`config.mk`:
```
export PLATFORM = asap7
export DESIGN_NAME = tree_space_arbiter
export DESIGN_NICKNAME = d
export VERILOG_FILES = /design/src/rtl/tree_space_arbiter_pkg.sv /design/src/rtl/tree_space_arbiter_rr.sv /design/src/rtl/tree_space_arbiter.sv
export SDC_FILE = /design/constraint.sdc
export NUM_CORES = 1
export LEC_CHECK = 0
export BUFFER_PORTS_ARGS = -buffer_cell BUFx2_ASAP7_75t_R
export CORE_ASPECT_RATIO = 1.5
export CORE_UTILIZATION = 30
export CORNER = BC
export DETAILED_ROUTE_END_ITERATION = 8
export GPL_TIMING_DRIVEN = 0
export RECOVER_POWER = 100
export REMOVE_ABC_BUFFERS = 1
export SLEW_MARGIN = 5
export SYNTH_ARGS = -nofsm -noshare
export SYNTH_HDL_FRONTEND = slang
export SYNTH_SLANG_ARGS = --single-unit
```
`constraint.sdc`:
```
# times in ps, capacitances in fF
create_clock -name aclk -period 222 [get_ports aclk]
set_input_delay 33.3 -clock aclk [delete_from_list [all_inputs] [get_ports aclk]]
set_output_delay 33.3 -clock aclk [all_outputs]
set_load 2 [all_outputs]
```
`src/rtl/tree_space_arbiter_pkg.sv`:
```
// Shared state encodings and index helpers for the tree space arbiter.
package tree_space_arbiter_pkg;

   localparam logic [1:0] A_IDLE  = 2'd0;
   localparam logic [1:0] A_ISSUE = 2'd1;
   localparam logic [1:0] A_RESP  = 2'd2;

   localparam logic [0:0] F_IDLE  = 1'b0;
   localparam logic [0:0] F_FWD   = 1'b1;

   function automatic int wrap_inc(input int i, input int n);
      return (i + 1 >= n) ? 0 : i + 1;
   endfunction

endpackage

```
`src/rtl/tree_space_arbiter_rr.sv`:
```
// Round-robin arbiter: priority starts at the pointer, pointer moves past the winner.
// Latency: grant is combinational from req; pointer updates on the clock when advance is set.
// Backpressure: none; the pointer only moves when advance is asserted and a request exists.
module rr_arbiter
   import tree_space_arbiter_pkg::*;
#(
   parameter int NB_REQ = 4,
   parameter int IDX_W  = $clog2(NB_REQ)
) (
   input  logic              aclk,
   input  logic              areset,
   input  logic              swrst,
   input  logic [NB_REQ-1:0] req,
   input  logic              advance,
   output logic [NB_REQ-1:0] grant,
   output logic [IDX_W-1:0]  grant_idx,
   output logic              gnt_vld
);

   logic [IDX_W-1:0] ptr;

   always_comb begin
      grant     = '0;
      grant_idx = '0;
      gnt_vld   = 1'b0;
      for (int k = 0; k < NB_REQ; k++) begin
         if (!gnt_vld && req[(int'(ptr) + k) % NB_REQ]) begin
            gnt_vld   = 1'b1;
            grant[(int'(ptr) + k) % NB_REQ] = 1'b1;
            grant_idx = IDX_W'((int'(ptr) + k) % NB_REQ);
         end
      end
   end

   always_ff @(posedge aclk or posedge areset) begin
      if (areset) begin
         ptr <= '0;
      end else if (swrst) begin
         ptr <= '0;
      end else if (advance && gnt_vld) begin
         ptr <= IDX_W'(wrap_inc(int'(grant_idx), NB_REQ));
      end
   end

endmodule

```
`src/rtl/tree_space_arbiter.sv`:
```
// Shares one tree_space_manager between NB_REQ engines on separate ALLOC and FREE channels.
// Latency: alloc valid->ready 2 cycles min (+1 per manager stall); free accepted same cycle.
// Backpressure: manager ready stalls ISSUE/FWD; a pending root free blocks new alloc requests.
module tree_space_arbiter
   import tree_space_arbiter_pkg::*;
#(
   parameter int NB_REQ         = 4,
   parameter int RAM_ADDR_WIDTH = 16
) (
   input  logic                             aclk,
   input  logic                             areset,
   input  logic                             swrst,
   input  logic [NB_REQ-1:0]                alloc_valid,
   output logic [NB_REQ-1:0]                alloc_ready,
   output logic [RAM_ADDR_WIDTH-1:0]        alloc_addr,
   input  logic [NB_REQ-1:0]                free_valid,
   input  logic [NB_REQ-1:0]                free_is_root,
   input  logic [NB_REQ*RAM_ADDR_WIDTH-1:0] free_addr,
   output logic [NB_REQ-1:0]                free_ready,
   output logic                             tree_mgt_req_valid,
   input  logic                             tree_mgt_req_ready,
   input  logic [RAM_ADDR_WIDTH-1:0]        tree_mgt_req_addr,
   output logic                             tree_mgt_free_valid,
   output logic                             tree_mgt_free_is_root,
   input  logic                             tree_mgt_free_ready,
   output logic [RAM_ADDR_WIDTH-1:0]        tree_mgt_free_addr,
   output logic                             alloc_busy,
   output logic                             free_busy
);

   localparam int IW = $clog2(NB_REQ);

   logic [1:0]                a_state;
   logic [0:0]                f_state;
   logic [IW-1:0]             gnt_a;
   logic [NB_REQ-1:0]         gnt_a_oh;
   logic [RAM_ADDR_WIDTH-1:0] a_addr_q;
   logic [RAM_ADDR_WIDTH-1:0] f_addr_q;
   logic                      f_root_q;

   logic [NB_REQ-1:0]         a_gnt_oh, f_gnt_oh;
   logic [IW-1:0]             a_gnt_idx, f_gnt_idx;
   logic                      a_gnt_vld, f_gnt_vld;
   logic                      a_adv, f_adv, root_blk;

   assign a_adv = (a_state == A_IDLE) && !swrst;
   assign f_adv = (f_state == F_IDLE) && !swrst;

   rr_arbiter #(.NB_REQ(NB_REQ), .IDX_W(IW)) u_rr_alloc (
      .aclk      (aclk),
      .areset    (areset),
      .swrst     (swrst),
      .req       (alloc_valid),
      .advance   (a_adv),
      .grant     (a_gnt_oh),
      .grant_idx (a_gnt_idx),
      .gnt_vld   (a_gnt_vld)
   );

   rr_arbiter #(.NB_REQ(NB_REQ), .IDX_W(IW)) u_rr_free (
      .aclk      (aclk),
      .areset    (areset),
      .swrst     (swrst),
      .req       (free_valid),
      .advance   (f_adv),
      .grant     (f_gnt_oh),
      .grant_idx (f_gnt_idx),
      .gnt_vld   (f_gnt_vld)
   );

   // A root free must reach the manager before any alloc so the base address is reissued.
   assign root_blk = (f_state == F_FWD) && f_root_q;

   assign tree_mgt_req_valid    = (a_state == A_ISSUE) && alloc_valid[gnt_a] && !root_blk && !swrst;
   assign tree_mgt_free_valid   = (f_state == F_FWD) && !swrst;
   assign tree_mgt_free_addr    = f_addr_q;
   assign tree_mgt_free_is_root = f_root_q;

   assign alloc_ready = ((a_state == A_RESP) && !swrst) ? gnt_a_oh : '0;
   assign alloc_addr  = a_addr_q;
   assign free_ready  = ((f_state == F_IDLE) && !swrst) ? f_gnt_oh : '0;

   assign alloc_busy  = (a_state != A_IDLE);
   assign free_busy   = (f_state != F_IDLE);

   always_ff @(posedge aclk or posedge areset) begin
      if (areset) begin
         a_state  <= A_IDLE;
         gnt_a    <= '0;
         gnt_a_oh <= '0;
         a_addr_q <= '0;
      end else if (swrst) begin
         a_state  <= A_IDLE;
         gnt_a    <= '0;
         gnt_a_oh <= '0;
         a_addr_q <= '0;
      end else begin
         case (a_state)
            A_IDLE: if (a_gnt_vld) begin
               gnt_a    <= a_gnt_idx;
               gnt_a_oh <= a_gnt_oh;
               a_state  <= A_ISSUE;
            end
            A_ISSUE: if (!alloc_valid[gnt_a]) begin
               a_state <= A_IDLE;
            end else if (tree_mgt_req_valid && tree_mgt_req_ready) begin
               a_addr_q <= tree_mgt_req_addr;
               a_state  <= A_RESP;
            end
            default: a_state <= A_IDLE;
         endcase
      end
   end

   always_ff @(posedge aclk or posedge areset) begin
      if (areset) begin
         f_state  <= F_IDLE;
         f_addr_q <= '0;
         f_root_q <= 1'b0;
      end else if (swrst) begin
         f_state  <= F_IDLE;
         f_addr_q <= '0;
         f_root_q <= 1'b0;
      end else if (f_state == F_IDLE) begin
         if (f_gnt_vld) begin
            f_addr_q <= free_addr[f_gnt_idx*RAM_ADDR_WIDTH +: RAM_ADDR_WIDTH];
            f_root_q <= free_is_root[f_gnt_idx];
            f_state  <= F_FWD;
         end
      end else if (tree_mgt_free_ready) begin
         f_state <= F_IDLE;
      end
   end

endmodule

```
Word level (Yosys, flattened, before mapping)
Cells that the tools add are included.
{"block": "word_totals", "register_bits": 46, "latch_bits": 0, "ramBits": 0, "rom_bits": 0, "input_bits": 97, "mem_count": 0}
{"block": "op_classes", "addsub": 8, "n_mul": 0, "div": 0, "n_lt_le_gt_ge": 20, "n_eq_ne": 5, "shift": 1, "muxes": 99, "bitwise_logic": 13, "n_reduce_logical": 53}
{"operator": "two-way mux 16 bit", "count": 7}
{"operator": "variable part select 64 x 7 -> 16 bit", "count": 1}
{"operator": "two-way mux 4 bit", "count": 13}
{"operator": "two-way mux 2 bit", "count": 21}
{"operator": "two-way mux 1 bit", "count": 39}
{"operator": "logical AND 1 bit", "count": 25}
{"operator": "< comparator 3 x 4 -> 1 bit (second input constant)", "count": 6}
{"operator": "OR 4 bit", "count": 6}
{"operator": "binary-select mux 1 bit (select 2 bit)", "count": 10}
{"operator": "greater-or-equal comparator 3 x 1 -> 1 bit (second input constant)", "count": 6}
{"operator": "nonzero test 2 bit", "count": 9}
{"operator": "demux 1 bit (select 2 bit)", "count": 8}
{"operator": "< comparator 2 x 3 -> 1 bit (second input constant)", "count": 4}
{"operator": "OR reduction 2 bit", "count": 6}
{"operator": "adder 2 bit (second input constant)", "count": 4}
{"operator": "zero test 1 bit", "count": 8}
{"operator": "adder 2 x 1 -> 3 bit (second input constant)", "count": 2}
{"operator": "AND 1 bit (first input constant)", "count": 6}
{"operator": "greater-or-equal comparator 3 bit (second input constant)", "count": 2}
{"operator": "AND reduction 2 bit", "count": 3}
{"operator": "adder 2 x 1 -> 2 bit (second input constant)", "count": 2}
{"operator": "greater-or-equal comparator 2 x 1 -> 1 bit (second input constant)", "count": 2}
{"operator": "inequality test 4 x 3 -> 1 bit (second input constant)", "count": 1}
{"operator": "one-hot mux 2 bit (2 select lines)", "count": 1}
{"operator": "7 further kinds", "count": 7}

Logic depth before layout (Yosys ltp)
Gate-level depths: netlist of run 1.
{"block": "depth", "word_depth": 19, "ltp_mapped": 8, "depth_no_buf": 5}

Hierarchy
Synthesis of run 1 repeated with hierarchy kept, for this count alone.
{"block": "hier_totals", "cells_unflattened": 397, "area_unflattened_um2": 47.385}
{"module": "tree_space_arbiter", "instances": 1, "cells_each": 333, "area_each_um2": 39.847, "seq_area_each_um2": 15.921}
{"module": "rr_arbiter at u_rr_alloc", "instances": 1, "cells_each": 32, "area_each_um2": 3.776, "seq_area_each_um2": 0.758}
{"module": "rr_arbiter at u_rr_free", "instances": 1, "cells_each": 32, "area_each_um2": 3.762, "seq_area_each_um2": 0.758}

Worst setup path after synthesis of run 1
OpenSTA, ideal clock, no wires.
{"block": "synth_timing", "kind": "reg2out", "start": "register u_rr_free.ptr[1]", "end": "output free_ready[1]", "arrival_time_ps": 191.1, "required_ps": 188.7, "setup_slack_ps": -2.4, "stages_incl_launch_ff": 7, "path_cell_list": "DFFASRHQNx1 > AND2x4 > AO21x1 > AO221x2 > NOR3x2 > BUFx2 > AND2x2"}
{"block": "synth_between", "elab_chain_cells": 14, "elab_cells_between_ends": 57, "classes_between": "3 x add/sub; 8 x order compare; 27 x mux; 6 x bitwise; 13 x reduce/logical"}
{"item": "start, declared", "line": "tree_space_arbiter_rr.sv:20", "rtl": "logic [IDX_W-1:0] ptr;"}
{"item": "start signal, assigned", "line": "tree_space_arbiter_rr.sv:41", "rtl": "ptr <= IDX_W'(wrap_inc(int'(grant_idx), NB_REQ));"}
{"item": "adder 2 x 1 -> 2 bit", "line": "tree_space_arbiter_rr.sv:27, tree_space_arbiter_rr.sv:29"}
{"item": "OR reduction 2 bit (no source line)"}
{"item": "AND 1 bit (no source line)"}
{"item": "< comparator 3 x 4 -> 1 bit (not written as such) / greater-or-equal comparator 3 x 1 -> 1 bit (equally long branches)", "line": "tree_space_arbiter_rr.sv:29", "rtl": "grant[(int'(ptr) + k) % NB_REQ] = 1'b1;"}
{"item": "logical AND 1 bit (not written as such)", "line": "tree_space_arbiter_rr.sv:29"}
{"item": "two-way mux 1 bit (not written as such)", "line": "tree_space_arbiter_rr.sv:29"}
{"item": "demux 1 bit (select 2 bit)", "line": "tree_space_arbiter_rr.sv:29"}
{"item": "OR 4 bit (no source line)"}
{"item": "two-way mux 4 bit", "line": "tree_space_arbiter_rr.sv:27", "rtl": "if (!gnt_vld && req[(int'(ptr) + k) % NB_REQ]) begin"}
{"item": "OR 4 bit (no source line)"}
{"item": "two-way mux 4 bit", "line": "tree_space_arbiter_rr.sv:27"}
{"item": "OR 4 bit (no source line)"}
{"item": "two-way mux 4 bit *", "line": "tree_space_arbiter_rr.sv:27"}
{"item": "two-way mux 4 bit *", "line": "tree_space_arbiter.sv:81", "rtl": "assign free_ready = ((f_state == F_IDLE) && !swrst) ? f_gnt_oh : '0;"}
{"item": "end, declared", "line": "tree_space_arbiter.sv:19", "rtl": "output logic [NB_REQ-1:0] free_ready,"}
Mark *: on every way between the ends. The rest lies on a longest branch, timed or not. The select of a mux whose other input is x is not followed.

Final worst setup path of run 1
Same ends and word-level chain as after synthesis.

==> results of run 1 <==
## Yosys cell counts
cell         instances  area (µm²)
AND2x2               6       0.525
AND2x4               1       0.146
AND3x1              19        1.66
AND3x2               1       0.102
AO21x1              65        5.69
AO221x2              1       0.160
AO222x2             17        2.97
AO22x1               3       0.394
AO32x1               2       0.233
AOI21x1              4       0.467
AOI22x1              1       0.146
BUFx2               13       0.948
BUFx3                8       0.700
BUFx4f               1       0.117
BUFx6f               4       0.583
DFFASRHQNx1         46        17.4
INVx1               49        2.14
INVx2                2       0.117
INVx3                2       0.146
NAND2x1              4       0.350
NAND2x2              1       0.146
NOR2x1               7       0.612
NOR3x2               1       0.292
OA211x2             37        4.32
OA21x2               2       0.204
OA22x2               1       0.146
OAI21x1              8       0.933
OAI22x1              5       0.729
OR2x2                1      0.0875
OR3x1                6       0.525
OR4x1                1       0.102
OR4x2                1       0.117
TIEHIx1              1      0.0437
XOR2x2               1       0.160
## per-layer routing
metal	up-vias	routed length, µm	GRT usage [%]	share of wire [%]
M1	1547	-	-	-
M3	264	683	17.2	54
M6	0	0	0	0
M4	63	142	3.55	11
M7	-	0	0	0
M5	0	54	2.39	4.3
M2	2149	389	13.5	31
## worst max-delay path, stage by stage (launching register included)
cell and delay (ps):
DFFASRHQNx1 48, BUFx3 19, AND2x4 14, AO21x1 15, AO221x2 30, NOR3x2 17, AND2x2 18, BUFx3 13
## kinds of logic after synthesis
family / share of synthesized area, %
xor+xnor: 0.369
compound gates: 37.7
other cells: 0.101
simple gates: 10.7
flops: 40.1
buf+inv: 10.9
## final cells by class
class,count,area (µm²)
clock inverters,2,0.146
repair buffers,176,13.3
flip-flops and latches,46,17.4
clock buffers,6,0.685
multi-input cells,202,22.0
fillers,800,81.4
tie cells,46,2.01
inverters,53,2.41
well taps,108,3.15
## state kept, by name (all words and copies together), names as in the netlist
| signal | cells |
|---|---|
| alloc_addr | 16 |
| tree_mgt_free_addr | 16 |
| gnt_a_oh | 4 |
| a_state | 2 |
| gnt_a | 2 |
| u_rr_alloc.ptr | 2 |
| u_rr_free.ptr | 2 |
| free_busy | 1 |
| tree_mgt_free_is_root | 1 |
## worst min path at each step
stage / depth (start not counted) / start / endpoint / slack, ps
floorplan: 1 / tree_mgt_req_addr[0] / alloc_addr[0] / 36
global placement: 1 / gnt_a_oh[0] / gnt_a_oh[0] / 39
detailed placement: 1 / gnt_a_oh[2] / gnt_a_oh[2] / 40
CTS: 2 / tree_mgt_req_addr[8] / alloc_addr[8] / 0.3
global route: 3 / tree_mgt_free_ready / free_busy / 0.9
finish: 3 / tree_mgt_free_ready / free_busy / 2
## through the flow
stage	utilization [%]	std cells	setup TNS, ps
6_report	42.9	639	-84.2
2_1_floorplan	-	341	-979
3_5_place_dp	40.0	592	-2162
3_3_place_gp	39.6	590	-2012
5_1_grt	42.9	639	-102
4_1_cts	42.3	626	-82.6
## power groups by stage
stage	Sequential [mW]	Combinational, mW	Clock, mW
after floorplan	0.302	0.303	0
after global placement	0.305	0.415	0
after global routing	0.296	0.502	0.196
final	0.294	0.480	0.185
after detailed placement	0.305	0.423	0
after CTS	0.294	0.474	0.190
## timing repair
action | CTS | global route
setup buffers | 16 | 1
endpoints found under the hold margin | 5 | 11
setup endpoints to repair | 38 | 12
resized for setup | 7 | 1
pin swaps | 9 | 3
hold buffers | 5 | 11
cloned | 5 | 1
==> results.sh, run 1 <==
export IMPL_status="finished with violations"
export IMPL_violations="negative setup slack"
export IMPL_p_int_mw=0.593
export IMPL_hold_viol=0
export IMPL_leakagePower_nw=30.3
export IMPL_final_cell_mix="BUFx2, AO21x1, INVx1"
export IMPL_drv_cap=0
export IMPL_gp_congestion=0.533
export IMPL_ant_nets=0
export IMPL_htreeDepth=2
export IMPL_fp_dieH_um=16.7
export IMPL_maxSlewViolCount=0
export IMPL_insertion_delay_ps=44
export IMPL_synth_warnings=1
export IMPL_p_per_area_nw_per_um2=15700
export IMPL_fp_coreArea_um2=143
export IMPL_crit_type="reg2out"
export IMPL_ys_seq_area_share_pct=40.1
export IMPL_p_sw_mw=0.366
export IMPL_fmax_ghz=3.94
export IMPL_fin_area_um2=61.1
export IMPL_cts_buffer_depth=2
export IMPL_die_w_um=11.8
export IMPL_finalPower_mw=0.958
export IMPL_cts_sinks=46
export IMPL_power_share_sequential_pct=30.7
export IMPL_grt_max_degree=20
export IMPL_power_frac_comb_pct=50.1
export IMPL_hold_path_class="in2reg"
export IMPL_grt_usage_pct=7.60
export IMPL_setup_viol=3
export IMPL_cts_root_buf="BUFx4"
export IMPL_rsz0062_at_grt="yes"
export IMPL_r2r_start="u_rr_free.ptr[1]"
export IMPL_dp_slack_ps=-117
export IMPL_finalWorstSetupSlack_ps=-32.1
export IMPL_start_util_pct=30.5
export IMPL_crit_arrival_ps=221
export IMPL_post_drt_via_cell_ratio=6.30
export IMPL_portBuffers=141
export IMPL_r2r_setup_slack_ps=3
export IMPL_routedWlPerCell_um=1.99
export IMPL_vias=4023
export IMPL_wirelength_mm=1.27
export IMPL_antenna_cells=0
export IMPL_period_share_pct=114
export IMPL_final_common_cell="BUFx2"
export IMPL_crit_path_max_fanout=7
export IMPL_ff2ff_path_depth=8
export IMPL_timing_hold_ws_ps=2.19
export IMPL_rr_endpoint="tree_mgt_free_addr[14]"
export IMPL_max_vdd_ir_drop_uv=3550
export IMPL_clk_pin_slew_ps=21
export IMPL_worstPathRequired_ps=189
export IMPL_synthCells=322
export IMPL_grt_pass1_vias=3959
export IMPL_netlist_area_um2=43.4
export IMPL_ys_ff_latch=46
export IMPL_ios=142
export IMPL_critical_path_endpoint_type="output pin"
export IMPL_endpoint="free_ready[1]"
export IMPL_grt_pass1_wl_mm=1.92
export IMPL_p_clk_share_pct=19.3
export IMPL_tightest_slew_ps=105
export IMPL_switching_share_pct=38.2
export IMPL_place_area_um2=56.9
export IMPL_first_pass_iters=3
export IMPL_syn_avg_cell_area_um2=0.135
export IMPL_ys_types=34
export IMPL_numCtsBuffers=5
export IMPL_maxSlewHeadroom_pct=67.3
export IMPL_drive_gt1_share_pct=49.7
export IMPL_grt_ovfl_total=0
export IMPL_fin_nets=627
export IMPL_area_growth_pct=40.6
export IMPL_startpoint_type="register"
export IMPL_dp_hpwl_um=876
export IMPL_drcViolationCount=0
export IMPL_startpoint="u_rr_free.ptr[1]"
export IMPL_drtIter0Drc=74
export IMPL_tritoncts="done"
export IMPL_skew_ps=3.44
export IMPL_die_area_um2=198
export IMPL_period_minus_slack_ps=254
export IMPL_rows=54
Power figures use the tool's default switching activity.
==> run 2: changes to the inputs <==
CTS_BUF_LIST = BUFx16f_ASAP7_75t_R   (was not set)
==> run 2 against run 1 <==
  * The run still ends with negative setup slack unresolved
  * Sequential share of layout area rose by 0.34 points
  * Worst setup slack improved by 16 ps
  * Global-route usage is 0.071 points lower
  * Final cell count fell by 3.1%
==> results.sh, run 2 (synthesized netlist as in run 1, its figures left out) <==
export IMPL_drcViolationCount=0
export IMPL_clk_pin_slew_ps=11
export IMPL_violations="negative setup slack"
export IMPL_maxSlewHeadroom_pct=67.6
export IMPL_cts_sinks=46
export IMPL_critical_path_endpoint_type="output pin"
export IMPL_final_cell_mix="BUFx2, AO21x1, INVx1"
export IMPL_fin_nets=607
export IMPL_cp_num_buf_inv=2
export IMPL_startpoint_type="register"
export IMPL_ant_nets=0
export IMPL_dp_slack_ps=-117
export IMPL_crit_path_max_fanout=7
export IMPL_finalWorstSetupSlack_ps=-15.9
export IMPL_cts_root_buf="BUFx16f"
export IMPL_p_sw_mw=0.382
export IMPL_rows=54
export IMPL_routedWlPerCell_um=1.99
export IMPL_drv_cap=0
export IMPL_fmax_ghz=4.20
export IMPL_maxSlewViolCount=0
export IMPL_worstPathRequired_ps=189
export IMPL_period_minus_slack_ps=238
export IMPL_fp_dieH_um=16.7
export IMPL_rsz0062_at_grt="yes"
export IMPL_power_share_sequential_pct=27.0
export IMPL_crit_path_frequent_cell="BUFx3"
export IMPL_gp_congestion=0.533
export IMPL_vias=3945
export IMPL_cp_top_family="simple AND/OR/NAND/NOR gates"
export IMPL_grt_max_degree=20
export IMPL_tightest_slew_ps=104
export IMPL_fin_area_um2=60.4
export IMPL_r2r_setup_slack_ps=-0.3
export IMPL_hold_viol=0
export IMPL_cp_cell_sequence="BUFx3 -> AND2x4 -> AO21x1 -> AO221x2 -> NOR3x2 -> AND2x2 -> BUFx3"
export IMPL_antenna_cells=0
export IMPL_drtIter0Drc=104
export IMPL_die_w_um=11.8
export IMPL_period_share_pct=107
export IMPL_grt_usage_pct=7.53
export IMPL_htreeDepth=2
export IMPL_p_clk_share_pct=30.7
export IMPL_grt_ovfl_total=0
export IMPL_switching_share_pct=34.7
export IMPL_cp_slowest_cell="DFFASRHQNx1"
export IMPL_leakagePower_nw=30.2
export IMPL_area_growth_pct=39.0
export IMPL_portBuffers=141
export IMPL_power_frac_comb_pct=42.3
export IMPL_start_util_pct=30.5
export IMPL_insertion_delay_ps=33
export IMPL_crit_arrival_ps=205
export IMPL_fillers=805
export IMPL_grt_pass1_vias=3917
export IMPL_p_per_area_nw_per_um2=18200
export IMPL_first_pass_iters=4
export IMPL_cts_hold_repair_buffers=0
export IMPL_max_vdd_ir_drop_uv=4300
export IMPL_ios=142
export IMPL_drive_gt1_share_pct=47.6
export IMPL_dp_hpwl_um=876
export IMPL_wirelength_mm=1.23
export IMPL_tritoncts="done"
export IMPL_cts_buffer_depth=2
export IMPL_grt_pass1_wl_mm=1.91
export IMPL_skew_ps=2.40
export IMPL_setup_viol=4
export IMPL_status="finished with violations"
export IMPL_hold_path_class="in2reg"
export IMPL_max_stage_delay_ps=45
export IMPL_fp_coreArea_um2=143
export IMPL_crit_type="reg2out"
export IMPL_place_area_um2=56.9
export IMPL_p_int_mw=0.717
export IMPL_die_area_um2=198
export IMPL_post_drt_via_cell_ratio=6.37
export IMPL_final_common_cell="BUFx2"
export IMPL_numCtsBuffers=5
[run 2: changes by cell type in the layout (fill, tap and decap cells not counted), sizes merged]
cell,change
INV,+1
BUF,-19
AND3,-2
[run 2: layout make-up]
type                       count  area, µm²  share of cell area (%)
inverter                      53       2.38                    3.94
timing repair buffer         158       12.0                    19.8
multi-input combinational    200       21.7                    35.9
clock inverter                 3      0.204                   0.338
tap                          108       3.15                    5.21
tie                           46       2.01                    3.33
sequential                    46       17.4                    28.9
clock buffer                   5       1.60                    2.66
[run 2: per-layer routing]
metal	wire [µm]	GRT usage, %
M2	387	13.2
M3	642	16.9
M4	139	3.69
M5	63	2.58
M6	0	0
M7	0	0
[run 2: path summary, 6_finish.rpt]
check / cells after the start / from / endpoint
max: 7 / u_rr_free.ptr[1] / free_ready[1]
min: 2 / tree_mgt_req_addr[0] / alloc_addr[0]
max reg2reg: 7 / u_rr_free.ptr[1] / tree_mgt_free_addr[0]
min reg2reg: 1 / gnt_a_oh[2] / gnt_a_oh[2]
max in group asynchronous: 3 / areset / gnt_a_oh[0]
min in group asynchronous: 2 / areset / tree_mgt_free_addr[11]
[run 2: power groups by stage]
stage | sequential, mW | clock, mW | combinational (mW)
final | 0.297 | 0.337 | 0.465
after global routing | 0.299 | 0.353 | 0.486
after CTS | 0.297 | 0.345 | 0.464
after detailed placement | 0.305 | 0 | 0.423
after global placement | 0.305 | 0 | 0.415
after floorplan | 0.302 | 0 | 0.303
[run 2: stage by stage]
step | power, mW | utilization (%) | setup TNS [ps] | hold WS, ps | instances
2_1_floorplan | 0.606 | - | -979 | 36.2 | 341
3_3_place_gp | 0.721 | 39.6 | -2012 | 39.2 | 590
3_5_place_dp | 0.729 | 40.0 | -2162 | 39.5 | 592
4_1_cts | 1.11 | 42.4 | -40.1 | 13.2 | 617
5_1_grt | 1.14 | 42.4 | -83.9 | 11.8 | 619
6_report | 1.10 | 42.4 | -39.5 | 12.3 | 619
[run 2: timing repair]
action	CTS	global route
gates cloned	4	0
hold endpoints to repair	0	0
gates resized for setup	6	1
endpoints found under the setup margin	37	12
setup buffers	13	2
pin swaps	8	2
